### src/rtl/router_output_arbiter_if.sv
// Handshake and status bundle between the five input sources, the downstream
// credit return path and one router output port arbiter.
interface router_output_arbiter_if #(
  parameter int CREDIT_BITS = 6
);
  logic                   route_req_a_in, route_req_b_in, route_req_c_in;
  logic                   route_req_d_in, route_req_x_in;
  logic                   valid_a_in, valid_b_in, valid_c_in, valid_d_in, valid_x_in;
  logic                   tail_a_in, tail_b_in, tail_c_in, tail_d_in, tail_x_in;
  logic                   yummy_in;
  logic                   thanks_a_out, thanks_b_out, thanks_c_out;
  logic                   thanks_d_out, thanks_x_out;
  logic [2:0]             current_route;
  logic                   valid_out;
  logic                   locked;
  logic [CREDIT_BITS-1:0] credit_count;
  logic                   ec_wants_to_send_but_cannot;
  logic                   stall_out;

  // Source / downstream side: presents flits and credits, observes grants.
  modport master (
    output route_req_a_in, route_req_b_in, route_req_c_in, route_req_d_in, route_req_x_in,
    output valid_a_in, valid_b_in, valid_c_in, valid_d_in, valid_x_in,
    output tail_a_in, tail_b_in, tail_c_in, tail_d_in, tail_x_in,
    output yummy_in,
    input  thanks_a_out, thanks_b_out, thanks_c_out, thanks_d_out, thanks_x_out,
    input  current_route, valid_out, locked, credit_count,
    input  ec_wants_to_send_but_cannot, stall_out
  );

  // Arbiter side.
  modport slave (
    input  route_req_a_in, route_req_b_in, route_req_c_in, route_req_d_in, route_req_x_in,
    input  valid_a_in, valid_b_in, valid_c_in, valid_d_in, valid_x_in,
    input  tail_a_in, tail_b_in, tail_c_in, tail_d_in, tail_x_in,
    input  yummy_in,
    output thanks_a_out, thanks_b_out, thanks_c_out, thanks_d_out, thanks_x_out,
    output current_route, valid_out, locked, credit_count,
    output ec_wants_to_send_but_cannot, stall_out
  );
endinterface

### src/rtl/router_output_arbiter.sv
// Wormhole round-robin arbiter and credit scheduler for one router output.
// Sources A,B,C,D,X map to route codes 0..4. A winner holds the port until its
// tail flit is launched; flits are metered against downstream credits.
// Optional stall monitor: define ROUTER_OUT_ARB_STALL_MON_EN.
module router_output_arbiter #(
  parameter int CREDIT_CNT  = 32,
  parameter int CREDIT_BITS = 6,
  parameter int STALL_LIMIT = 255,
  parameter int STALL_BITS  = 8
) (
  input logic                     clk,
  input logic                     reset,
  router_output_arbiter_if.slave  bus
);

  typedef enum logic {IDLE, LOCKED} state_t;

  localparam logic [2:0]             ROUTE_X    = 3'd4;
  localparam logic [CREDIT_BITS-1:0] CREDIT_MAX = CREDIT_BITS'(CREDIT_CNT);

  state_t                 state_q, state_d;
  logic [2:0]             current_route_q, current_route_d;
  logic [2:0]             last_grant_q, last_grant_d;
  logic [CREDIT_BITS-1:0] credit_q, credit_d;

  logic [4:0] req_vec, valid_vec, tail_vec, thanks_vec;
  logic       valid_sel, tail_sel, fire, ec;
  logic       grant_found;
  logic [2:0] grant_idx;

  assign req_vec   = {bus.route_req_x_in & bus.valid_x_in, bus.route_req_d_in & bus.valid_d_in,
                      bus.route_req_c_in & bus.valid_c_in, bus.route_req_b_in & bus.valid_b_in,
                      bus.route_req_a_in & bus.valid_a_in};
  assign valid_vec = {bus.valid_x_in, bus.valid_d_in, bus.valid_c_in, bus.valid_b_in, bus.valid_a_in};
  assign tail_vec  = {bus.tail_x_in, bus.tail_d_in, bus.tail_c_in, bus.tail_b_in, bus.tail_a_in};

  // Select the locked source's valid/tail; codes 5..7 never occur.
  always_comb begin
    // NOTE: defaults first so every path assigns every output and no latch is inferred.
    valid_sel = 1'b0;
    tail_sel  = 1'b0;
    case (current_route_q)
      3'd0: begin valid_sel = valid_vec[0]; tail_sel = tail_vec[0]; end
      3'd1: begin valid_sel = valid_vec[1]; tail_sel = tail_vec[1]; end
      3'd2: begin valid_sel = valid_vec[2]; tail_sel = tail_vec[2]; end
      3'd3: begin valid_sel = valid_vec[3]; tail_sel = tail_vec[3]; end
      3'd4: begin valid_sel = valid_vec[4]; tail_sel = tail_vec[4]; end
      default: ;
    endcase
  end

  assign fire       = (state_q == LOCKED) & valid_sel & (credit_q != '0);
  assign ec         = (state_q == LOCKED) & valid_sel & (credit_q == '0);
  assign thanks_vec = fire ? (5'b00001 << current_route_q) : 5'b00000;

  // Round-robin search starting one past the last granted source, wrapping A..X.
  always_comb begin
    logic [3:0] sum;
    logic [2:0] cand;
    grant_found = 1'b0;
    grant_idx   = last_grant_q;
    sum         = '0;
    cand        = '0;
    for (int off = 1; off <= 5; off++) begin
      sum  = {1'b0, last_grant_q} + 4'(off);
      cand = (sum >= 4'd5) ? 3'(sum - 4'd5) : sum[2:0];
      if (!grant_found && req_vec[cand]) begin
        grant_found = 1'b1;
        grant_idx   = cand;
      end
    end
  end

  // Lock FSM next state: arbitrate in IDLE, release on a launched tail flit.
  always_comb begin
    state_d         = state_q;
    current_route_d = current_route_q;
    last_grant_d    = last_grant_q;
    case (state_q)
      IDLE: begin
        if (grant_found) begin
          current_route_d = grant_idx;
          state_d         = LOCKED;
        end
      end
      LOCKED: begin
        if (fire && tail_sel) begin
          last_grant_d = current_route_q;
          state_d      = IDLE;
        end
      end
      default: state_d = IDLE;
    endcase
  end

  // Credit counter: launch consumes, yummy returns, both cancel; saturates at full.
  always_comb begin
    credit_d = credit_q;
    if (fire && !bus.yummy_in) begin
      credit_d = credit_q - 1'b1;
    end else if (bus.yummy_in && !fire && (credit_q != CREDIT_MAX)) begin
      credit_d = credit_q + 1'b1;
    end
  end

  // State, route, last grant and credit registers with synchronous reset.
  always_ff @(posedge clk) begin
    // NOTE: non-blocking assignments so every register samples pre-edge values.
    if (reset) begin
      state_q         <= IDLE;
      current_route_q <= ROUTE_X;
      last_grant_q    <= ROUTE_X;
      credit_q        <= CREDIT_MAX;
    end else begin
      state_q         <= state_d;
      current_route_q <= current_route_d;
      last_grant_q    <= last_grant_d;
      credit_q        <= credit_d;
    end
  end

`ifdef ROUTER_OUT_ARB_STALL_MON_EN
  localparam logic [STALL_BITS-1:0] STALL_MAX = STALL_BITS'(STALL_LIMIT);

  logic [STALL_BITS-1:0] stall_cnt_q, stall_cnt_d;
  logic                  stall_q;

  // Count consecutive credit-starved cycles; any launch clears the count.
  always_comb begin
    stall_cnt_d = stall_cnt_q;
    if (fire) begin
      stall_cnt_d = '0;
    end else if (ec && (stall_cnt_q != STALL_MAX)) begin
      stall_cnt_d = stall_cnt_q + 1'b1;
    end
  end

  // Stall flag is registered from the saturated count and drops on a launch.
  always_ff @(posedge clk) begin
    if (reset) begin
      stall_cnt_q <= '0;
      stall_q     <= 1'b0;
    end else begin
      stall_cnt_q <= stall_cnt_d;
      stall_q     <= !fire && (stall_cnt_q == STALL_MAX);
    end
  end

  assign bus.stall_out = stall_q;
`else
  assign bus.stall_out = 1'b0;
`endif

  assign bus.thanks_a_out                = thanks_vec[0];
  assign bus.thanks_b_out                = thanks_vec[1];
  assign bus.thanks_c_out                = thanks_vec[2];
  assign bus.thanks_d_out                = thanks_vec[3];
  assign bus.thanks_x_out                = thanks_vec[4];
  assign bus.current_route               = current_route_q;
  assign bus.valid_out                   = fire;
  assign bus.locked                      = (state_q == LOCKED);
  assign bus.credit_count                = credit_q;
  assign bus.ec_wants_to_send_but_cannot = ec;

endmodule

### src/flat_wrapper.sv
// flat-port wrapper written by rule: the top's interface ports become plain ports
module router_output_arbiter_flat 
#(
  parameter int CREDIT_CNT  = 32,
  parameter int CREDIT_BITS = 6,
  parameter int STALL_LIMIT = 255,
  parameter int STALL_BITS  = 8
)
  (clk, reset, bus_route_req_a_in, bus_route_req_b_in, bus_route_req_c_in, bus_route_req_d_in, bus_route_req_x_in, bus_valid_a_in, bus_valid_b_in, bus_valid_c_in, bus_valid_d_in, bus_valid_x_in, bus_tail_a_in, bus_tail_b_in, bus_tail_c_in, bus_tail_d_in, bus_tail_x_in, bus_yummy_in, bus_thanks_a_out, bus_thanks_b_out, bus_thanks_c_out, bus_thanks_d_out, bus_thanks_x_out, bus_current_route, bus_valid_out, bus_locked, bus_credit_count, bus_ec_wants_to_send_but_cannot, bus_stall_out);
  router_output_arbiter_if #(.CREDIT_BITS(CREDIT_BITS)) bus_i ();
  input logic clk;
  input logic reset;
  input wire logic [$bits(bus_i.route_req_a_in)-1:0] bus_route_req_a_in;
  input wire logic [$bits(bus_i.route_req_b_in)-1:0] bus_route_req_b_in;
  input wire logic [$bits(bus_i.route_req_c_in)-1:0] bus_route_req_c_in;
  input wire logic [$bits(bus_i.route_req_d_in)-1:0] bus_route_req_d_in;
  input wire logic [$bits(bus_i.route_req_x_in)-1:0] bus_route_req_x_in;
  input wire logic [$bits(bus_i.valid_a_in)-1:0] bus_valid_a_in;
  input wire logic [$bits(bus_i.valid_b_in)-1:0] bus_valid_b_in;
  input wire logic [$bits(bus_i.valid_c_in)-1:0] bus_valid_c_in;
  input wire logic [$bits(bus_i.valid_d_in)-1:0] bus_valid_d_in;
  input wire logic [$bits(bus_i.valid_x_in)-1:0] bus_valid_x_in;
  input wire logic [$bits(bus_i.tail_a_in)-1:0] bus_tail_a_in;
  input wire logic [$bits(bus_i.tail_b_in)-1:0] bus_tail_b_in;
  input wire logic [$bits(bus_i.tail_c_in)-1:0] bus_tail_c_in;
  input wire logic [$bits(bus_i.tail_d_in)-1:0] bus_tail_d_in;
  input wire logic [$bits(bus_i.tail_x_in)-1:0] bus_tail_x_in;
  input wire logic [$bits(bus_i.yummy_in)-1:0] bus_yummy_in;
  output wire logic [$bits(bus_i.thanks_a_out)-1:0] bus_thanks_a_out;
  output wire logic [$bits(bus_i.thanks_b_out)-1:0] bus_thanks_b_out;
  output wire logic [$bits(bus_i.thanks_c_out)-1:0] bus_thanks_c_out;
  output wire logic [$bits(bus_i.thanks_d_out)-1:0] bus_thanks_d_out;
  output wire logic [$bits(bus_i.thanks_x_out)-1:0] bus_thanks_x_out;
  output wire logic [$bits(bus_i.current_route)-1:0] bus_current_route;
  output wire logic [$bits(bus_i.valid_out)-1:0] bus_valid_out;
  output wire logic [$bits(bus_i.locked)-1:0] bus_locked;
  output wire logic [$bits(bus_i.credit_count)-1:0] bus_credit_count;
  output wire logic [$bits(bus_i.ec_wants_to_send_but_cannot)-1:0] bus_ec_wants_to_send_but_cannot;
  output wire logic [$bits(bus_i.stall_out)-1:0] bus_stall_out;
  assign bus_i.route_req_a_in = bus_route_req_a_in;
  assign bus_i.route_req_b_in = bus_route_req_b_in;
  assign bus_i.route_req_c_in = bus_route_req_c_in;
  assign bus_i.route_req_d_in = bus_route_req_d_in;
  assign bus_i.route_req_x_in = bus_route_req_x_in;
  assign bus_i.valid_a_in = bus_valid_a_in;
  assign bus_i.valid_b_in = bus_valid_b_in;
  assign bus_i.valid_c_in = bus_valid_c_in;
  assign bus_i.valid_d_in = bus_valid_d_in;
  assign bus_i.valid_x_in = bus_valid_x_in;
  assign bus_i.tail_a_in = bus_tail_a_in;
  assign bus_i.tail_b_in = bus_tail_b_in;
  assign bus_i.tail_c_in = bus_tail_c_in;
  assign bus_i.tail_d_in = bus_tail_d_in;
  assign bus_i.tail_x_in = bus_tail_x_in;
  assign bus_i.yummy_in = bus_yummy_in;
  assign bus_thanks_a_out = bus_i.thanks_a_out;
  assign bus_thanks_b_out = bus_i.thanks_b_out;
  assign bus_thanks_c_out = bus_i.thanks_c_out;
  assign bus_thanks_d_out = bus_i.thanks_d_out;
  assign bus_thanks_x_out = bus_i.thanks_x_out;
  assign bus_current_route = bus_i.current_route;
  assign bus_valid_out = bus_i.valid_out;
  assign bus_locked = bus_i.locked;
  assign bus_credit_count = bus_i.credit_count;
  assign bus_ec_wants_to_send_but_cannot = bus_i.ec_wants_to_send_but_cannot;
  assign bus_stall_out = bus_i.stall_out;
  router_output_arbiter #(.CREDIT_CNT(CREDIT_CNT), .CREDIT_BITS(CREDIT_BITS), .STALL_LIMIT(STALL_LIMIT), .STALL_BITS(STALL_BITS)) u_core (.clk(clk), .reset(reset), .bus(bus_i));
endmodule
### config.mk
export PLATFORM = ihp-sg13g2
export DESIGN_NAME = router_output_arbiter_flat
export DESIGN_NICKNAME = d
export VERILOG_FILES = /design/src/rtl/router_output_arbiter_if.sv /design/src/rtl/router_output_arbiter.sv /design/src/flat_wrapper.sv
export SDC_FILE = /design/constraint.sdc
export NUM_CORES = 1
export LEC_CHECK = 0
export ABC_AREA = 1
export BUFFER_PORTS_ARGS = -buffer_cell sg13g2_buf_2
export CAP_MARGIN = 5
export CORE_ASPECT_RATIO = 1.2
export CORE_MARGIN = 30
export CORE_UTILIZATION = 40
export DETAILED_ROUTE_END_ITERATION = 10
export SYNTH_ARGS = -nofsm -noshare
export SYNTH_HDL_FRONTEND = slang
export SYNTH_SLANG_ARGS = --single-unit
### constraint.sdc
create_clock -name clk -period 1.85 [get_ports clk]
set_clock_uncertainty 0.1 [all_clocks]
set_input_delay 0.0925 -clock clk [delete_from_list [all_inputs] [get_ports clk]]
set_output_delay 0.0925 -clock clk [all_outputs]
set_load 0.02 [all_outputs]
### ihp-sg13g2_excerpts/config.mk
# From ihp-sg13g2/config.mk (excerpt)
# The design's config.mk overrides what is set with ?=.
export DONT_USE_CELLS += \
sg13g2_lgcp_1 \
sg13g2_sighold \
sg13g2_slgcp_1 \
sg13g2_dfrbp_2
export IO_PLACER_V ?= Metal2
export IO_PLACER_H ?= Metal3
export MIN_ROUTING_LAYER    ?= Metal2
export MAX_ROUTING_LAYER    ?= Metal5
### ihp-sg13g2_excerpts/tech.lef
# From ihp-sg13g2/lef/sg13g2_tech.lef (excerpt)
LAYER Metal1
  TYPE ROUTING ;
  DIRECTION HORIZONTAL ;
  PITCH 0.42 ;
  WIDTH 0.16 ;
END Metal1
LAYER Metal2
  TYPE ROUTING ;
  DIRECTION VERTICAL ;
  PITCH 0.48 ;
  WIDTH 0.20 ;
END Metal2
LAYER Metal3
  TYPE ROUTING ;
  DIRECTION HORIZONTAL ;
  PITCH 0.42 ;
  WIDTH 0.20 ;
END Metal3
LAYER Metal4
  TYPE ROUTING ;
  DIRECTION VERTICAL ;
  PITCH 0.48 ;
  WIDTH 0.20 ;
END Metal4
LAYER Metal5
  TYPE ROUTING ;
  DIRECTION HORIZONTAL ;
  PITCH 0.42 ;
  WIDTH 0.20 ;
END Metal5
# From ihp-sg13g2/lef/sg13g2_stdcell.lef (excerpt)
SITE CoreSite
  CLASS CORE ;
  SIZE 0.48 BY 3.78 ;
END CoreSite
### ihp-sg13g2_excerpts/setRC.tcl
# From ihp-sg13g2/setRC.tcl (excerpt)
# kohm/um and pF/um, for estimates until the routed wires are extracted.
set_layer_rc -layer Metal2 -resistance 2.53519E-03 -capacitance 1.69121E-04
set_layer_rc -layer Metal3 -resistance 1.54329E-03 -capacitance 1.82832E-04
set_layer_rc -layer Metal4 -resistance 6.31424E-04 -capacitance 1.66454E-04
set_layer_rc -layer Metal5 -resistance 6.84051E-04 -capacitance 8.57431E-05
set_wire_rc -signal -resistance 2.07259E-03 -capacitance 1.73072E-04
set_wire_rc -clock -resistance 2.48603E-03 -capacitance 1.44812E-04
### ihp-sg13g2_excerpts/cells.lib
/* An excerpt, not the whole library; the values are those that the flow read. Cells: for some kinds
   of gate, the type with the most instances after synthesis of the first run. Some cells of the
   worst setup path after synthesis of the first run are included. Some of that path's arcs have
   their delay table, with only the index points near the path's slews and loads. Other cells,
   attributes and tables are omitted. */
/* ihp-sg13g2/lib/sg13g2_stdcell_typ_1p20V_25C.lib */
library (sg13g2_stdcell_typ_1p20V_25C) {
  delay_model : table_lookup;
  capacitive_load_unit (1,pf);
  leakage_power_unit : "1pW";
  time_unit : "1ns";
  voltage_unit : "1V";
  nom_temperature : 25;
  nom_voltage : 1.2;
  operating_conditions (sg13g2_stdcell_typ_1p20V_25C) {
    process : 1;
    temperature : 25;
    voltage : 1.2;
  }
  lu_table_template (TIMING_DELAY_7x7ds1) {
    variable_1 : input_net_transition;
    variable_2 : total_output_net_capacitance;
  }
  cell (sg13g2_a21oi_1) {
    area : 9.072;
    cell_leakage_power : 114.477;
    pin (Y) {
      direction : "output";
      function : "!((A1*A2)+B1)";
      timing () {
        related_pin : "A1";
        timing_sense : negative_unate;
        timing_type : combinational;
        cell_rise (TIMING_DELAY_7x7ds1) {
          index_1 ("0.0186, 0.0966, 0.174");
          index_2 ("0.001, 0.0234");
          values ( \
            "0.0469102, 0.178703", \
            "0.0726478, 0.211162", \
            "0.0867366, 0.238452" \
          );
        }
      }
    }
    pin (A1) {
      direction : "input";
      capacitance : 0.00301392;
    }
    pin (A2) {
      direction : "input";
      capacitance : 0.00304949;
    }
    pin (B1) {
      direction : "input";
      capacitance : 0.00287829;
    }
  }
  cell (sg13g2_buf_2) {
    area : 9.072;
    pin (X) {
      direction : "output";
      function : "A";
      timing () {
        related_pin : "A";
        timing_sense : positive_unate;
        timing_type : combinational;
        cell_rise (TIMING_DELAY_7x7ds1) {
          index_1 ("0.0186, 0.0966");
          index_2 ("0.001, 0.0468, 0.078");
          values ( \
            "0.0560683, 0.126202, 0.169967", \
            "0.0935084, 0.164723, 0.20844" \
          );
        }
      }
    }
    pin (A) {
      direction : "input";
      capacitance : 0.00261926;
    }
  }
  cell (sg13g2_dfrbpq_1) {
    area : 48.9888;
    pin (Q) {
      direction : "output";
      function : "IQ";
      timing () {
        related_pin : "CLK";
        timing_sense : non_unate;
        timing_type : rising_edge;
        cell_rise (TIMING_DELAY_7x7ds1) {
          index_1 ("0.0186, 0.0966");
          index_2 ("0.0234, 0.039, 0.0648");
          values ( \
            "0.221556, 0.264872, 0.336742", \
            "0.259702, 0.303134, 0.374646" \
          );
        }
      }
    }
    pin (CLK) {
      direction : "input";
      capacitance : 0.00276968;
    }
    pin (D) {
      direction : "input";
      capacitance : 0.00141962;
    }
    pin (RESET_B) {
      direction : "input";
      capacitance : 0.00508666;
    }
    ff (IQ,IQN) {
      clear : "RESET_B'";
      clocked_on : "CLK";
      next_state : "D";
    }
  }
  cell (sg13g2_inv_1) {
    area : 5.4432;
    cell_leakage_power : 63.0032;
    pin (Y) {
      direction : "output";
      function : "!(A)";
      timing () {
        related_pin : "A";
        timing_sense : negative_unate;
        timing_type : combinational;
        cell_fall (TIMING_DELAY_7x7ds1) {
          index_1 ("0.0186, 0.0966, 0.174, 0.3294, 0.6408");
          index_2 ("0.001, 0.0234");
          values ( \
            "0.0198838, 0.0721482", \
            "0.0396842, 0.11785", \
            "0.0504068, 0.151895", \
            "0.0639681, 0.20284", \
            "0.0825663, 0.278092" \
          );
        }
      }
    }
    pin (A) {
      direction : "input";
      capacitance : 0.00286745;
    }
  }
  cell (sg13g2_nand2_1) {
    area : 7.2576;
    cell_leakage_power : 81.2456;
    pin (Y) {
      direction : "output";
      function : "!(A*B)";
    }
    pin (A) {
      direction : "input";
      capacitance : 0.00288593;
    }
    pin (B) {
      direction : "input";
      capacitance : 0.00297812;
    }
  }
  cell (sg13g2_nand3_1) {
    area : 9.072;
    pin (Y) {
      direction : "output";
      function : "!(A*B*C)";
      timing () {
        related_pin : "A";
        timing_sense : negative_unate;
        timing_type : combinational;
        cell_fall (TIMING_DELAY_7x7ds1) {
          index_1 ("0.0186, 0.0966");
          index_2 ("0.001, 0.0234");
          values ( \
            "0.0439296, 0.180243", \
            "0.0694206, 0.217081" \
          );
        }
      }
    }
    pin (A) {
      direction : "input";
      capacitance : 0.00287977;
    }
    pin (B) {
      direction : "input";
      capacitance : 0.00300949;
    }
    pin (C) {
      direction : "input";
      capacitance : 0.00297917;
    }
  }
  cell (sg13g2_nor2_1) {
    area : 7.2576;
    cell_leakage_power : 82.9235;
    pin (Y) {
      direction : "output";
      function : "!(A+B)";
    }
    pin (A) {
      direction : "input";
      capacitance : 0.00304068;
    }
    pin (B) {
      direction : "input";
      capacitance : 0.00291906;
    }
  }
  cell (sg13g2_nor2b_1) {
    area : 9.072;
    pin (Y) {
      direction : "output";
      function : "!(A+!B_N)";
      timing () {
        related_pin : "A";
        timing_sense : negative_unate;
        timing_type : combinational;
        cell_rise (TIMING_DELAY_7x7ds1) {
          index_1 ("0.0186, 0.0966, 0.174");
          index_2 ("0.001, 0.0234");
          values ( \
            "0.035322, 0.168088", \
            "0.0582541, 0.20336", \
            "0.0706163, 0.236802" \
          );
        }
      }
    }
    pin (A) {
      direction : "input";
      capacitance : 0.00292348;
    }
    pin (B_N) {
      direction : "input";
      capacitance : 0.00226593;
    }
  }
  cell (sg13g2_o21ai_1) {
    area : 9.072;
    cell_leakage_power : 126.64;
    pin (Y) {
      direction : "output";
      function : "!((A1+A2)*B1)";
    }
    pin (A1) {
      direction : "input";
      capacitance : 0.00337155;
    }
    pin (A2) {
      direction : "input";
      capacitance : 0.0033406;
    }
    pin (B1) {
      direction : "input";
      capacitance : 0.00320963;
    }
  }
}
* Word-level counts from Yosys, hierarchy flattened
Cells that the tools add are included.
** Word-level totals
- Register bits after elaboration :: 13
- Input bits :: 18
- Output and inout port bits :: 18
- Word-level logic and storage cells :: 94
** Cells by class
- Add/subtract/negate cells :: 12
- $lt $le $gt $ge :: 10
- Equal/unequal tests :: 5
- Shift operators :: 1
- Muxes and demuxes :: 33
- Bitwise gates (word level) :: 9
- Reduce and logical (&&, ||, !) cells :: 20
** Operator list (count)
- $mux W3 :: 10
- $ge A4 B3 Y1 const B :: 5
- $lt A3 B4 Y1 const B :: 5
- $bmux W1 S3 :: 5
- $sub A3 B3 Y3 const B :: 5
- $mux W1 :: 12
- $mux W6 :: 2
- $pmux W1 S5 :: 2
- $add A3 B2 Y4 const B :: 2
- $add A3 B3 Y4 const B :: 2
- $and A1 B1 Y1 :: 8
- $logic_and A1 B1 Y1 :: 8
- $add A6 B1 Y6 const B :: 1
- $eq A3 B2 Y1 const B :: 2
- $logic_not A1 Y1 :: 6
- $logic_not A6 Y1 :: 1
- $ne A6 B6 Y1 const B :: 1
- $reduce_bool A6 Y1 :: 1
- $sub A6 B1 Y6 const B :: 1
- $mux W5 :: 1
- $shl A1 B3 Y5 const A :: 1
- $add A3 B1 Y4 const B :: 1
- $reduce_and A2 Y1 :: 2
- $eq A3 B1 Y1 const B :: 1
- other kinds (5) :: 5

* Logic depth before layout (Yosys ltp)
Gate-level depths: netlist of the first run.
- Word-level depth :: 20
- Depth in mapped cells :: 17
- Mapped depth without buffers :: 16

* Worst setup path after synthesis of the first run
OpenSTA, ideal clock, no wires.
- Path type :: reg2reg
- Start :: register u_core.current_route_q[1] (netlist: u_core.bus.current_route[1])
- End :: register u_core.credit_q[5] (netlist: u_core.bus.credit_count[5])
- Library setup time :: 0.127 ns
- Data arrival time :: 1.345 ns
- Required time :: 1.623 ns
- Slack :: 0.278 ns
- Stages on the path, launching flop included :: 17
- Buffers on the path :: 1
- Clock period less this slack :: 1.572 ns
- Path through :: dfrbpq_1 inv_1 nand3_1 inv_1 a21oi_1 nand2_1 nand4_1 buf_2 nand2_1 a21oi_1 nor2b_1 nor2b_1 nor2b_1 nor2b_1 nand2_1 nand2_1 nand3_1
** On the way
- Word-level cells in the longest chain between the ends :: 8
- Elaborated cells on any way between the ends :: 14
- Classes of those cells :: eq/ne: 4; mux: 2; bitwise: 2; reduce/logical: 6
** Ends and longest elaborated chain
- start, declared :: RTL line router_output_arbiter.sv:22 : logic [2:0] current_route_q, current_route_d;
- start signal, assigned :: RTL line router_output_arbiter.sv:116 : current_route_q <= current_route_d;
- $eq A3 B3 Y1 (tied with other cells) :: RTL line router_output_arbiter.sv:42 : case (current_route_q)
- $pmux W1 S5 * :: RTL line router_output_arbiter.sv:42
- $and A1 B1 Y1 * (2 in series) :: RTL line router_output_arbiter.sv:52 : assign fire = (state_q == LOCKED) & valid_sel & (credit_q != '0);
- $logic_not A1 Y1 :: RTL line router_output_arbiter.sv:101 : end else if (bus.yummy_in && !fire && (credit_q != CREDIT_MAX)) begin
- $logic_and A1 B1 Y1 (2 in series) :: RTL line router_output_arbiter.sv:101
- $reduce_bool A2 Y1 (no source line)
- end signal, assigned :: RTL line router_output_arbiter.sv:118 : credit_q <= credit_d;
- end, declared :: RTL line router_output_arbiter.sv:24 : logic [CREDIT_BITS-1:0] credit_q, credit_d;
Every way passes the cells marked *; elsewhere a longest branch is shown, timed or not.
A chain may end at the register's enable or synchronous reset.

* Worst setup path after layout of the first run
- Start :: register u_core.last_grant_q[0]
- End :: register u_core.current_route_q[0] (netlist: u_core.bus.current_route[0])
** On the way
- Word-level cells in the longest chain between the ends :: 19
- Elaborated cells on any way between the ends :: 49
- Classes of those cells :: add/sub: 10; order compare: 5; mux: 25; reduce/logical: 9
** Ends and longest elaborated chain
- start, declared :: RTL line router_output_arbiter.sv:23 : logic [2:0] last_grant_q, last_grant_d;
- start signal, assigned :: RTL line router_output_arbiter.sv:117 : last_grant_q <= last_grant_d;
- $add A3 B1 Y4 :: RTL line router_output_arbiter.sv:65 : sum = {1'b0, last_grant_q} + 4'(off);
- $ge A4 B3 Y1 or $sub A3 B3 Y3 (tied branches) :: RTL line router_output_arbiter.sv:66 : cand = (sum >= 4'd5) ? 3'(sum - 4'd5) : sum[2:0];
- $mux W3 :: RTL line router_output_arbiter.sv:66
- $bmux W1 S3 :: RTL line router_output_arbiter.sv:67 : if (!grant_found && req_vec[cand]) begin
- $mux W1 (not written as such) :: RTL line router_output_arbiter.sv:67
- $mux W1 :: RTL line router_output_arbiter.sv:67
- $logic_not A1 Y1 :: RTL line router_output_arbiter.sv:67
- $logic_and A1 B1 Y1 :: RTL line router_output_arbiter.sv:67
- [... 3 more ...]
- $mux W1 :: RTL line router_output_arbiter.sv:67
- $logic_not A1 Y1 :: RTL line router_output_arbiter.sv:67
- $logic_and A1 B1 Y1 :: RTL line router_output_arbiter.sv:67
- $mux W1 :: RTL line router_output_arbiter.sv:67
- $logic_not A1 Y1 :: RTL line router_output_arbiter.sv:67
- $logic_and A1 B1 Y1 :: RTL line router_output_arbiter.sv:67
- $mux W1 :: RTL line router_output_arbiter.sv:67
- $reduce_and A2 Y1 (no source line)
Parallel ways exist; a longest one is shown, timed or not. The select of a mux whose other input is x is not followed.

* Cells and area after synthesis of the first run, for the excerpt's cell types
** Instances and area
- nand2_1 :: count 49, area 355.6 um^2
- inv_1 :: count 32, area 174.2 um^2
- a21oi_1 :: count 22, area 199.6 um^2
- nand3_1 :: count 22, area 199.6 um^2
- nor2_1 :: count 22, area 159.7 um^2
- o21ai_1 :: count 20, area 181.4 um^2
- dfrbpq_1 :: count 13, area 636.9 um^2
- nor2b_1 :: count 10, area 90.7 um^2
- buf_2 :: count 1, area 9.1 um^2
- types not in the excerpt (19) :: count 42, area 551.4 um^2
- all cells :: count 233, area 2558.2 um^2

* Cell delays on the worst setup path before layout of the first run
OpenSTA, ideal clock, no wires.
** Start of the path
- Path type :: reg2reg
- Clock arrival at the launching flip-flop :: 0.0000 ns
** Arcs
- dfrbpq_1 :: timing arc CLK to Q, edges rise to rise, input transition 0.0000 ns, load capacitance 0.0421 pF, arc delay 0.2645 ns
- inv_1 :: timing arc A to Y, edges rise to fall, input transition 0.1782 ns, load capacitance 0.0086 pF, arc delay 0.0855 ns
- nand3_1 :: timing arc B to Y, edges fall to rise, input transition 0.0612 ns, load capacitance 0.0059 pF, arc delay 0.0605 ns
- inv_1 :: timing arc A to Y, edges rise to fall, input transition 0.0645 ns, load capacitance 0.0060 pF, arc delay 0.0466 ns
- a21oi_1 :: timing arc A1 to Y, edges fall to rise, input transition 0.0334 ns, load capacitance 0.0031 pF, arc delay 0.0642 ns
- nand2_1 :: timing arc B to Y, edges rise to fall, input transition 0.0536 ns, load capacitance 0.0085 pF, arc delay 0.0792 ns
- nand4_1 :: timing arc A to Y, edges fall to rise, input transition 0.0640 ns, load capacitance 0.0027 pF, arc delay 0.0475 ns
- buf_2 :: timing arc A to X, edges rise to rise, input transition 0.0534 ns, load capacitance 0.0202 pF, arc delay 0.1024 ns
- nand2_1 :: timing arc A to Y, edges rise to fall, input transition 0.0533 ns, load capacitance 0.0053 pF, arc delay 0.0598 ns
- a21oi_1 :: timing arc A1 to Y, edges fall to rise, input transition 0.0482 ns, load capacitance 0.0111 pF, arc delay 0.1172 ns
- nor2b_1 :: timing arc A to Y, edges rise to fall, input transition 0.1253 ns, load capacitance 0.0028 pF, arc delay 0.0544 ns
- nor2b_1 :: timing arc A to Y, edges fall to rise, input transition 0.0363 ns, load capacitance 0.0110 pF, arc delay 0.1013 ns
- nor2b_1 :: timing arc A to Y, edges rise to fall, input transition 0.1106 ns, load capacitance 0.0028 pF, arc delay 0.0518 ns
- nor2b_1 :: timing arc A to Y, edges fall to rise, input transition 0.0340 ns, load capacitance 0.0058 pF, arc delay 0.0691 ns
- nand2_1 :: timing arc A to Y, edges rise to fall, input transition 0.0692 ns, load capacitance 0.0028 pF, arc delay 0.0537 ns
- nand2_1 :: timing arc A to Y, edges fall to rise, input transition 0.0384 ns, load capacitance 0.0029 pF, arc delay 0.0340 ns
- nand3_1 :: timing arc A to Y, edges rise to fall, input transition 0.0389 ns, load capacitance 0.0014 pF, arc delay 0.0532 ns
** At the end point
- Data arrival time :: 1.3449 ns
- Required time :: 1.6231 ns
- Slack :: 0.2782 ns

==> results of run 1 <==
[what timing repair did]
item / CTS / global route
gates resized for setup: 0 / 9
setup buffers: 0 / 5
endpoints found under the hold margin: 2 / 0
hold buffers: 1 / 0
endpoints found under the setup margin: 0 / 6
[kinds of logic after synthesis]
family                 Yosys count  synth area share [%]
XOR/XNOR                         6                 3.404
AO/OA/AOI/OAI                   53                 20.56
buffers and inverters           39                 11.63
other                            2                0.5674
flip-flops                      13                 24.90
AND/OR/NAND/NOR                120                 38.94
[area by class of cell]
| cell class | instances | area, sq um |
|---|---|---|
| fillers | 419 | 3244 |
| multi-input cells | 179 | 1633 |
| flip-flops and latches | 13 | 642.3 |
| repair buffers | 51 | 450.0 |
| inverters | 33 | 181.4 |
| tie cells | 14 | 101.6 |
| clock buffers | 3 | 43.55 |
| clock inverters | 1 | 5.443 |
[layer usage]
| metal | up-vias | global-route usage (%) | share of wire, % | wire [microns] |
|---|---|---|---|---|
| Metal1 | 881 | - | - | - |
| Metal3 | 34 | 5.905 | 40 | 2441 |
| Metal5 | - | 0 | 0 | 0 |
| Metal2 | 718 | 11.09 | 56 | 3393 |
| Metal4 | 0 | 0 | 3.6 | 217 |
[power by group through the flow]
| stage | logic [W] | registers (W) | clock network, W |
|---|---|---|---|
| floorplan | 0.000643 | 0.000585 | 0 |
| global placement | 0.000873 | 0.000566 | 0 |
| detailed placement | 0.000871 | 0.000566 | 0 |
| CTS | 0.000876 | 0.000562 | 0.000126 |
| global route | 0.000998 | 0.000577 | 0.000137 |
| finish | 0.000896 | 0.000568 | 0.000122 |
[critical path, cell delays in order (launching register included)]
cell and delay (ps):
dfrbpq_1 240, buf_1 160, a21oi_2 140, nor2_1 140, inv_1 60, o21ai_1 40, nor3_1 50, a221oi_1 170
nor2b_2 220, inv_1 60, nand4_1 50, nand3_1 90, a21oi_1 70
[cells in the final DEF (no fill, tap or decap)]
cell           instances
a21oi_1               21
a21oi_2                6
a221oi_1               2
a22oi_1                4
buf_1                 14
buf_2                 35
buf_4                  4
dfrbpq_1              10
dfrbpq_2               3
dlygate4sd3_1          1
inv_1                 33
inv_2                  1
nand2_1               47
nand2_2                5
nand2b_1               4
nand3_1               22
nand4_1                3
nor2_1                20
nor2_2                 2
nor2b_1                9
nor2b_2                2
nor3_1                 3
nor3_2                 1
nor4_1                 1
nor4_2                 1
o21ai_1               20
tiehi                 13
tielo                  1
xnor2_1                5
xor2_1                 1
[worst max path at each step]
stage / to / slack (ps)
floorplan: u_core.bus.credit_count[5] / 280
global placement: u_core.bus.credit_count[5] / 50
detailed placement: u_core.bus.credit_count[5] / 20
CTS: u_core.bus.credit_count[5] / 7
global route: u_core.bus.credit_count[5] / -20
finish: u_core.bus.current_route[0] / 140
[registers in the layout, summed over array words and instances, names as in the netlist]
| register | flops |
|---|---|
| u_core.bus.locked | 1 |
| u_core.bus.current_route | 3 |
| u_core.last_grant_q | 3 |
| u_core.bus.credit_count | 6 |
[synthesized netlist by cell type (all sizes together)]
cell    number  area, sq um
o21ai       20        181.4
a221oi       2        29.03
nor3         4        43.55
dfrbpq      13        636.9
a21oi       27        272.2
tielo        1        7.258
a22oi        4        43.39
nand2       52        388.3
nor4         2        32.66
inv         33        181.4
buf          6        116.1
tiehi        1        7.258
nand4        3        32.66
nand3       22        199.6
xor2         1        14.52
nor2b       11        103.4
xnor2        5        72.58
nand2b       4        36.29
nor2        22        159.7
[metrics by stage]
| stage | worst slack [ps] | std cells | util (%) | total power (W) |
|---|---|---|---|---|
| finish | 136.4 | 294 | 48.52 | 0.001587 |
| global route | -20.46 | 294 | 48.52 | 0.001711 |
| CTS | 7.392 | 289 | 47.34 | 0.001564 |
| detailed placement | 24.01 | 284 | 46.30 | 0.001438 |
| global placement | 54.38 | 284 | 46.30 | 0.001439 |
| floorplan | 278.3 | 245 | - | 0.001227 |
==> flow_metrics.py, run 1 <==
metrics = {
    "synthesis": {
        "ys_seq_area_share_pct": 24.90,
        "netlist_instances": 233,
        "syn_area_sq_um": 2558,
        "synth_seq_cells": 13,
        "ys_warn_count": 1,
        "yosysUniqueCellTypes": 28,
        "avgSynthCellArea_sq_um": 10.98,
    },
    "timing": {
        "finalSetupViolations": 0,
        "finalHoldViolCount": 0,
        "drv_fanout": 0,
        "whs_ps": 188.2,
        "fin_crit_sh_pct": 92.62,
        "slew_headroom_pct": 90.32,
        "max_freq_mhz": 583.6,
        "final.setup.tns_ps": 0,
        "worstMarginPinSlew_ps": 242.7,
        "slew_viol_final": 0,
        "min_period_ps": 1714,
    },
    "setup_path": {
        "critPathLaunchType": "flip-flop",
        "worstReg2RegEnd": "u_core.bus.current_route[0]",
        "r2r_slack_ps": 140,
        "path_class": "flip-flop to flip-flop",
        "cp.required_ps": 1810,
        "end_kind": "flip-flop",
        "timing.critical_path.from": "u_core.last_grant_q[0]",
        "worstReg2RegStart": "u_core.last_grant_q[0]",
        "critical_path.max_fanout": 6,
        "worstPathArrival_ps": 1670,
        "reg2reg_depth": 12,
    },
    "floorplanning": {
        "core_sq_um": 6301,
        "fp.dieW_microns": 133.0,
        "ioPinCount": 36,
        "start_util_pct": 40.60,
        "die_area_sq_um": 19630,
        "n_tap_cell": 0,
        "rows": 23,
        "die_y_microns": 147.6,
    },
    "route": {
        "drtIter0Drc": 82,
        "ant_nets": 0,
        "drtPass1Iterations": 4,
        "viasPerCell": 5.554,
        "drt_wl_total_mm": 6.052,
        "via_count": 1633,
        "wl_per_cell_microns": 20.59,
        "drc": 0,
    },
    "clock_network": {
        "numCtsBuffers": 3,
        "cts_tree": "built",
        "clk_pin_slew_ps": 50,
        "htreeDepth": 1,
        "clockRootBuffer": "buf_4",
        "cts.sinks": 13,
        "clock_path_buffers": 2,
        "clk-insertion-delay-late_ps": 180,
    },
    "pwr": {
        "p_sw_share_pct": 43.67,
        "clockPowerShare_pct": 7.7,
        "p_comb_share_pct": 56.5,
        "powerDensity_nw_per_um2": 518.9,
        "p_sw_w": 0.0006928,
        "ir_worst_vdd_mv": 2.747,
        "seq_power_share_pct": 35.8,
        "p_int_w": 0.0008935,
        "p_leak_nw": 209.7,
    },
    "global_routing": {
        "antenna_found_initial": 0,
        "track_usage_pct": 4.093,
        "gr-total-overflow": 0,
        "first_global_vias": 1537,
        "grt_start_max_net_pins": 9,
        "grt_pass1_wl_mm": 9.208,
    },
    "worst_hold_path": {
        "holdCritStartpoint": "bus_yummy_in",
        "whs_path_depth": 6,
        "hold_end": "u_core.bus.credit_count[3]",
        "hold_class": "input pin to flip-flop",
    },
    "finish": {
        "syn_to_final_growth_pct": 19.50,
        "drive_gt1_share_pct": 20.41,
        "finish.instance_area_sq_um": 3057,
        "num_antenna_cells": 0,
        "final_nets": 313,
    },
    "placed_design": {
        "gp_congestion": 0.4968,
        "port_buffers": 34,
        "hpwl_mm": 5.080,
        "postPlaceCellArea_sq_um": 2918,
    },
    "status": {
        "status": "complete, no violations",
    },
    "run": {
        "max-cap-violations": 0,
    },
}
No activity file was read; power rests on OpenSTA's default activity.
==> run 2: changes to the inputs <==
--- a/config.mk
+++ b/config.mk
@@ -5,10 +5,8 @@
 export SDC_FILE = /design/constraint.sdc
 export NUM_CORES = 1
 export LEC_CHECK = 0
-export ABC_AREA = 1
 export BUFFER_PORTS_ARGS = -buffer_cell sg13g2_buf_2
 export CAP_MARGIN = 5
-export CORE_ASPECT_RATIO = 1.2
 export CORE_MARGIN = 30
 export CORE_UTILIZATION = 40
 export DETAILED_ROUTE_END_ITERATION = 10
==> run 2 against run 1 <==
Combinational power is 31% lower. Design area is 5.3% higher. Sequential cell count stayed put. Clock power hardly changed. Count of clock-buffer cells in the layout stayed put. Via count is 4.2% higher. Worst setup slack worse by 42 ps. Global-route usage is 0.38 points higher. Highest routed layer unchanged. Critical path type unchanged.
==> flow_metrics.py, run 2 <==
metrics = {
    "setup_path": {
        "crit_slowest_cell": "mux4_1",
        "end_kind": "flip-flop",
        "r2r_slack_ps": 90,
        "critical_path.max_fanout": 8,
        "timing.critical_path.from": "u_core.last_grant_q[0]",
        "cp-endpoint": "u_core.bus.current_route[0]",
        "cp.required_ps": 1790,
        "reg2reg_depth": 8,
        "crit_chain": "xor2_1, mux4_1, a21o_1, a21oi_2, nand2_1, nor4_2, nor2_2, a221oi_1",
        "path_class": "flip-flop to flip-flop",
        "critPathLaunchType": "flip-flop",
        "worstReg2RegStart": "u_core.last_grant_q[0]",
        "worstReg2RegEnd": "u_core.bus.current_route[0]",
        "slowest_delay_ps": 310,
        "worstPathArrival_ps": 1690,
    },
    "route": {
        "wl_metal2_mm": 3.489,
        "drc": 0,
        "drtIter0Drc": 109,
        "via_count": 1702,
        "top_layer": "Metal4",
        "ant_nets": 0,
        "wl_per_cell_microns": 23.88,
        "viasPerCell": 6.079,
        "drtPass1Iterations": 4,
        "route.metal4.wl_microns": 110,
        "wl_metal3_mm": 3.087,
        "drt_wl_total_mm": 6.687,
    },
    "pwr": {
        "p_comb_share_pct": 49.6,
        "p_int_w": 0.0007955,
        "seq_power_share_pct": 40.6,
        "p_leak_nw": 208.4,
        "clockPowerShare_pct": 9.8,
        "ir_worst_vdd_mv": 2.475,
        "powerDensity_nw_per_um2": 388.9,
        "p_sw_share_pct": 36.44,
        "p_sw_w": 0.0004562,
    },
    "global_routing": {
        "first_global_vias": 1708,
        "gr-total-overflow": 0,
        "grt_pass1_wl_mm": 10.43,
        "track_usage_pct": 4.469,
        "antenna_found_initial": 0,
        "grt_start_max_net_pins": 9,
    },
    "timing": {
        "setup_ws_ps": 94.49,
        "drv_fanout": 0,
        "fin_crit_sh_pct": 94.89,
        "worstMarginPinSlew_ps": 311.4,
        "finalHoldViolCount": 0,
        "whs_ps": 204.6,
        "final.setup.tns_ps": 0,
        "slew_headroom_pct": 87.58,
        "finalSetupViolations": 0,
        "min_period_ps": 1756,
        "slew_viol_final": 0,
        "max_freq_mhz": 569.6,
    },
    "finish": {
        "finish.instance_area_sq_um": 3219,
        "mostFrequentLayoutCells": "40 x buf_2, 33 x nor2_1, 24 x buf_1",
        "syn_to_final_growth_pct": 21.34,
        "drive_gt1_share_pct": 18.57,
        "final_nets": 299,
        "final_common_cell": "buf_2",
        "largest_reg_flops": 6,
        "num_antenna_cells": 0,
    },
    "status": {
        "status": "complete, no violations",
    },
    "clock_network": {
        "cts_tree": "built",
        "clockRootBuffer": "buf_4",
        "numCtsBuffers": 3,
        "clk_pin_slew_ps": 50,
        "clk-insertion-delay-late_ps": 180,
        "cts.sinks": 13,
        "clock_path_buffers": 2,
        "htreeDepth": 1,
    },
    "placed_design": {
        "pre_cts_slack_ps": 54.08,
        "postPlaceCellArea_sq_um": 3086,
        "gp_congestion": 0.5058,
        "hpwl_mm": 5.669,
        "port_buffers": 34,
    },
    "synthesis": {
        "synth_compound_area_share_pct": 22.77,
        "ys_warn_count": 1,
        "muxShareOfSynthArea_pct": 8.346,
        "synth_commonest_cells": "33 x nor2_1, 19 x a21oi_1, 15 x nand2_1, 15 x o21ai_1, 13 x dfrbpq_1",
        "synth_seq_cells": 13,
        "ys_top_cells_by_area": "dfrbpq_1 24%, nor2_1 9.0%, a21oi_1 6.5%",
        "synth_top_area_cell": "dfrbpq_1",
        "synthSimpleGateAreaFrac_pct": 33.93,
        "yosys_most_used_dff": "dfrbpq_1",
        "yosysUniqueCellTypes": 36,
        "syn_area_sq_um": 2653,
        "synth_most_common_cell": "nor2_1",
        "synth_comb_area_leader": "simple AND/OR/NAND/NOR gates",
        "ys_seq_area_share_pct": 24.01,
        "synth_top_cell_area_share_pct": 24.01,
        "synth-xor-area-share_pct": 3.831,
        "netlist_instances": 211,
        "avgSynthCellArea_sq_um": 12.57,
    },
    "worst_hold_path": {
        "whs_path_depth": 5,
        "hold_class": "input pin to flip-flop",
    },
    "floorplanning": {
        "start_util_pct": 41.19,
        "ioPinCount": 36,
        "fp.dieW_microns": 141.4,
        "die_y_microns": 141.4,
        "rows": 21,
        "core_sq_um": 6439,
        "n_tap_cell": 0,
        "die_area_sq_um": 20000,
    },
    "run": {
        "max-cap-violations": 0,
    },
}
==> run 2: power by group through the flow <==
| stage | clock, W | sequential [W] | combinational (W) |
|---|---|---|---|
| finish | 0.000123 | 0.000508 | 0.000621 |
| global route | 0.000137 | 0.000514 | 0.000682 |
| CTS | 0.000127 | 0.000506 | 0.000600 |
| detailed placement | 0 | 0.000512 | 0.000597 |
| global placement | 0 | 0.000511 | 0.000599 |
| floorplan | 0 | 0.000532 | 0.000404 |
==> run 2: timing repair <==
item | in CTS | in global routing
resized for setup | 0 | 5
setup buffers | 0 | 8
endpoints found under the setup margin | 0 | 6
endpoints found under the hold margin | 1 | 0
hold buffers | 1 | 0
==> run 2: cell type report <==
| cell class | count | area (sq um) |
|---|---|---|
| clock buffers | 3 | 43.55 |
| clock inverters | 1 | 5.443 |
| fillers | 422 | 3221 |
| inverters | 8 | 43.55 |
| multi-input cells | 176 | 1831 |
| flip-flops and latches | 13 | 640.5 |
| tie cells | 14 | 101.6 |
| repair buffers | 65 | 553.4 |
==> run 2: worst min-delay path by stage <==
stage                       startpoint  slack [ps]                          to
after floorplan                  reset          90      u_core.last_grant_q[2]
after global placement           reset         170  u_core.bus.credit_count[5]
after detailed placement         reset         170  u_core.bus.credit_count[5]
after CTS                 bus_yummy_in         200  u_core.bus.credit_count[1]
after global routing      bus_yummy_in         220  u_core.bus.credit_count[1]
final                     bus_yummy_in         200  u_core.bus.credit_count[1]
==> run 2: logic make-up after synthesis <==
kind of cell | count (synthesis)
compound gates | 57
xor+xnor | 7
buf+inv | 20
flops | 13
mux | 10
other cells | 2
simple gates | 102
==> run 2: worst max-delay path: cells and delay by family (launching register included) <==
family / cells / cell delay, ps
and+or+nand+nor: 3 / 280
muxes: 1 / 310
DFF: 1 / 260
xor gates and xnor gates: 1 / 260
AOI/OAI and AO/OA: 3 / 410
==> run 2: metal layers <==
metal	vias up	global-route usage, %
Metal5	-	0
Metal4	0	0.04576
Metal3	28	7.524
Metal2	785	10.64
Metal1	889	-
==> run 2: through the flow <==
| stage | instances | util [%] | power, W |
|---|---|---|---|
| finish | 280 | 49.99 | 0.001252 |
| global route | 280 | 49.99 | 0.001334 |
| CTS | 272 | 48.94 | 0.001234 |
| detailed placement | 267 | 47.93 | 0.001109 |
| global placement | 267 | 47.93 | 0.001111 |
| floorplan | 223 | - | 0.0009362 |
==> run 3: changes to the inputs <==
--- a/config.mk
+++ b/config.mk
@@ -5,11 +5,13 @@
 export SDC_FILE = /design/constraint.sdc
 export NUM_CORES = 1
 export LEC_CHECK = 0
+export ABC_CLOCK_PERIOD_IN_PS = 1850
 export BUFFER_PORTS_ARGS = -buffer_cell sg13g2_buf_2
 export CAP_MARGIN = 5
 export CORE_MARGIN = 30
 export CORE_UTILIZATION = 40
 export DETAILED_ROUTE_END_ITERATION = 10
+export RECOVER_POWER = 100
 export SYNTH_ARGS = -nofsm -noshare
 export SYNTH_HDL_FRONTEND = slang
 export SYNTH_SLANG_ARGS = --single-unit
==> run 3 against run 2 <==
Largest cell class unchanged. Maximum frequency rose by 0.13%. Combinational power fell by 2%. Die area unchanged. First-iteration DRC count fell by 1.8%. Via count increased by 0.41%. Sequential power about the same. Sequential cell count unchanged. Register-to-register slack is essentially flat. Design area down 0.90%. Global-route usage is the same.
==> flow_metrics.py, run 3 (synthesis results as in run 2) <==
metrics = {
    "status": {
        "status": "complete, no violations",
    },
    "finish": {
        "final_common_cell": "buf_1",
        "num_antenna_cells": 0,
        "drive_gt1_share_pct": 12.86,
        "final_nets": 299,
        "ff_latch_area_sq_um": 640.5,
        "largest_reg_flops": 6,
        "syn_to_final_growth_pct": 20.25,
        "fill_cells": 426,
        "multi_input_area_sq_um": 1831,
        "mostFrequentLayoutCells": "40 x buf_1, 33 x nor2_1, 24 x buf_2",
    },
    "timing": {
        "max_freq_mhz": 570.4,
        "drv_fanout": 0,
        "min_period_ps": 1753,
        "whs_ps": 205.7,
        "slew_headroom_pct": 87.59,
        "worstMarginPinSlew_ps": 311.2,
        "fin_crit_sh_pct": 94.77,
        "finalHoldViolCount": 0,
        "slew_viol_final": 0,
        "finalSetupViolations": 0,
    },
    "route": {
        "viasPerCell": 6.104,
        "drt_wl_total_mm": 6.663,
        "wl_per_cell_microns": 23.80,
        "ant_nets": 0,
        "drtPass1Iterations": 4,
        "via_count": 1709,
        "drc": 0,
        "drtIter0Drc": 107,
    },
    "floorplanning": {
        "core_sq_um": 6439,
        "start_util_pct": 41.19,
        "rows": 21,
        "die_y_microns": 141.4,
        "die_area_sq_um": 20000,
        "ioPinCount": 36,
        "fp.dieW_microns": 141.4,
        "n_tap_cell": 0,
    },
    "worst_hold_path": {
        "whs_path_depth": 5,
        "hold_end": "u_core.bus.credit_count[1]",
        "hold_class": "input pin to flip-flop",
        "holdCritStartpoint": "bus_yummy_in",
    },
    "setup_path": {
        "crit_chain": "xor2_1, mux4_1, a21o_1, a21oi_2, nand2_1, nor4_2, nor2_2, a221oi_1",
        "r2r_slack_ps": 100,
        "crit_slowest_cell": "mux4_1",
        "worstPathArrival_ps": 1690,
        "reg2reg_depth": 8,
        "end_kind": "flip-flop",
        "slowest_delay_ps": 310,
        "worstReg2RegStart": "u_core.last_grant_q[0]",
        "path_class": "flip-flop to flip-flop",
        "worstReg2RegEnd": "u_core.bus.current_route[0]",
        "critPathLaunchType": "flip-flop",
        "cp.required_ps": 1790,
        "critical_path.max_fanout": 8,
    },
    "global_routing": {
        "first_global_vias": 1708,
        "track_usage_pct": 4.469,
        "gr-total-overflow": 0,
        "grt_start_max_net_pins": 9,
        "antenna_found_initial": 0,
        "grt_pass1_wl_mm": 10.43,
    },
    "placed_design": {
        "hpwl_mm": 5.669,
        "port_buffers": 34,
        "gp_congestion": 0.5058,
    },
    "pwr": {
        "p_leak_nw": 208.7,
        "ir_worst_vdd_mv": 4.295,
        "powerDensity_nw_per_um2": 388.3,
        "total_power_w": 0.001239,
    },
    "clock_network": {
        "clk-insertion-delay-late_ps": 180,
        "clockRootBuffer": "buf_4",
        "numCtsBuffers": 3,
        "htreeDepth": 1,
        "cts_tree": "built",
        "cts.sinks": 13,
        "clk_pin_slew_ps": 50,
        "clock_path_buffers": 2,
    },
    "run": {
        "max-cap-violations": 0,
    },
}
-- run 3: worst max-delay path: cells and delay by family (launching register included) --
kind	cells	cell delay [ps]
compound gates	3	410
xor+xnor	1	260
flops	1	260
mux	1	310
simple gates	3	280
-- run 3: power by group --
part           total (W)  switching (W)  internal, W
clock network   0.000123      0.0000614    0.0000615
registers       0.000507      0.0000490     0.000458
logic           0.000608       0.000345     0.000263
-- run 3: final cells by class --
class,count,share of cell area (%)
inverters,8,1.365
tie cells,14,3.185
clock buffers,3,1.365
multi-input cells,176,57.39
clock inverters,1,0.1706
flip-flops and latches,13,20.08
repair buffers,65,16.44
-- run 3: what timing repair did --
action | in CTS | in global routing
setup endpoints to repair | 0 | 6
endpoints found under the hold margin | 1 | 0
hold buffers | 1 | 0
setup buffers | 0 | 8
resized for setup | 0 | 5
-- run 3: how the worst max path moves through the flow --
| stage | from | end | cells after the start | slack (ps) |
|---|---|---|---|---|
| 6_report | u_core.last_grant_q[0] | u_core.bus.current_route[0] | 8 | 100 |
| 3_5_place_dp | u_core.last_grant_q[0] | u_core.bus.current_route[0] | 7 | 50 |
| 2_1_floorplan | u_core.last_grant_q[0] | u_core.bus.current_route[0] | 9 | 210 |
| 4_1_cts | u_core.bus.current_route[2] | bus_thanks_d_out | 8 | 40 |
| 3_3_place_gp | u_core.last_grant_q[2] | u_core.bus.current_route[0] | 10 | 100 |
| 5_1_grt | u_core.last_grant_q[0] | u_core.bus.current_route[0] | 8 | -4 |
-- run 3: per-stage QoR --
| step | setup slack, ps | TNS, ps | util, % | std cells | instance area [sq um] |
|---|---|---|---|---|---|
| 2_1_floorplan | 214.7 | 0 | - | 223 | 2740 |
| 3_3_place_gp | 102.3 | 0 | 47.93 | 267 | 3086 |
| 3_5_place_dp | 54.08 | 0 | 47.93 | 267 | 3086 |
| 4_1_cts | 37.72 | 0 | 48.94 | 272 | 3152 |
| 5_1_grt | -3.612 | -3.612 | 49.54 | 280 | 3190 |
| 6_report | 96.84 | 0 | 49.54 | 280 | 3190 |
-- run 3: per-layer routing --
metal	vias up	track usage [%]	share of wire, %	routed length, microns
Metal3	31	7.524	47	3106
Metal2	789	10.64	51	3418
Metal5	-	0	0	0
Metal4	0	0.04576	2.1	137
Metal1	889	-	-	-
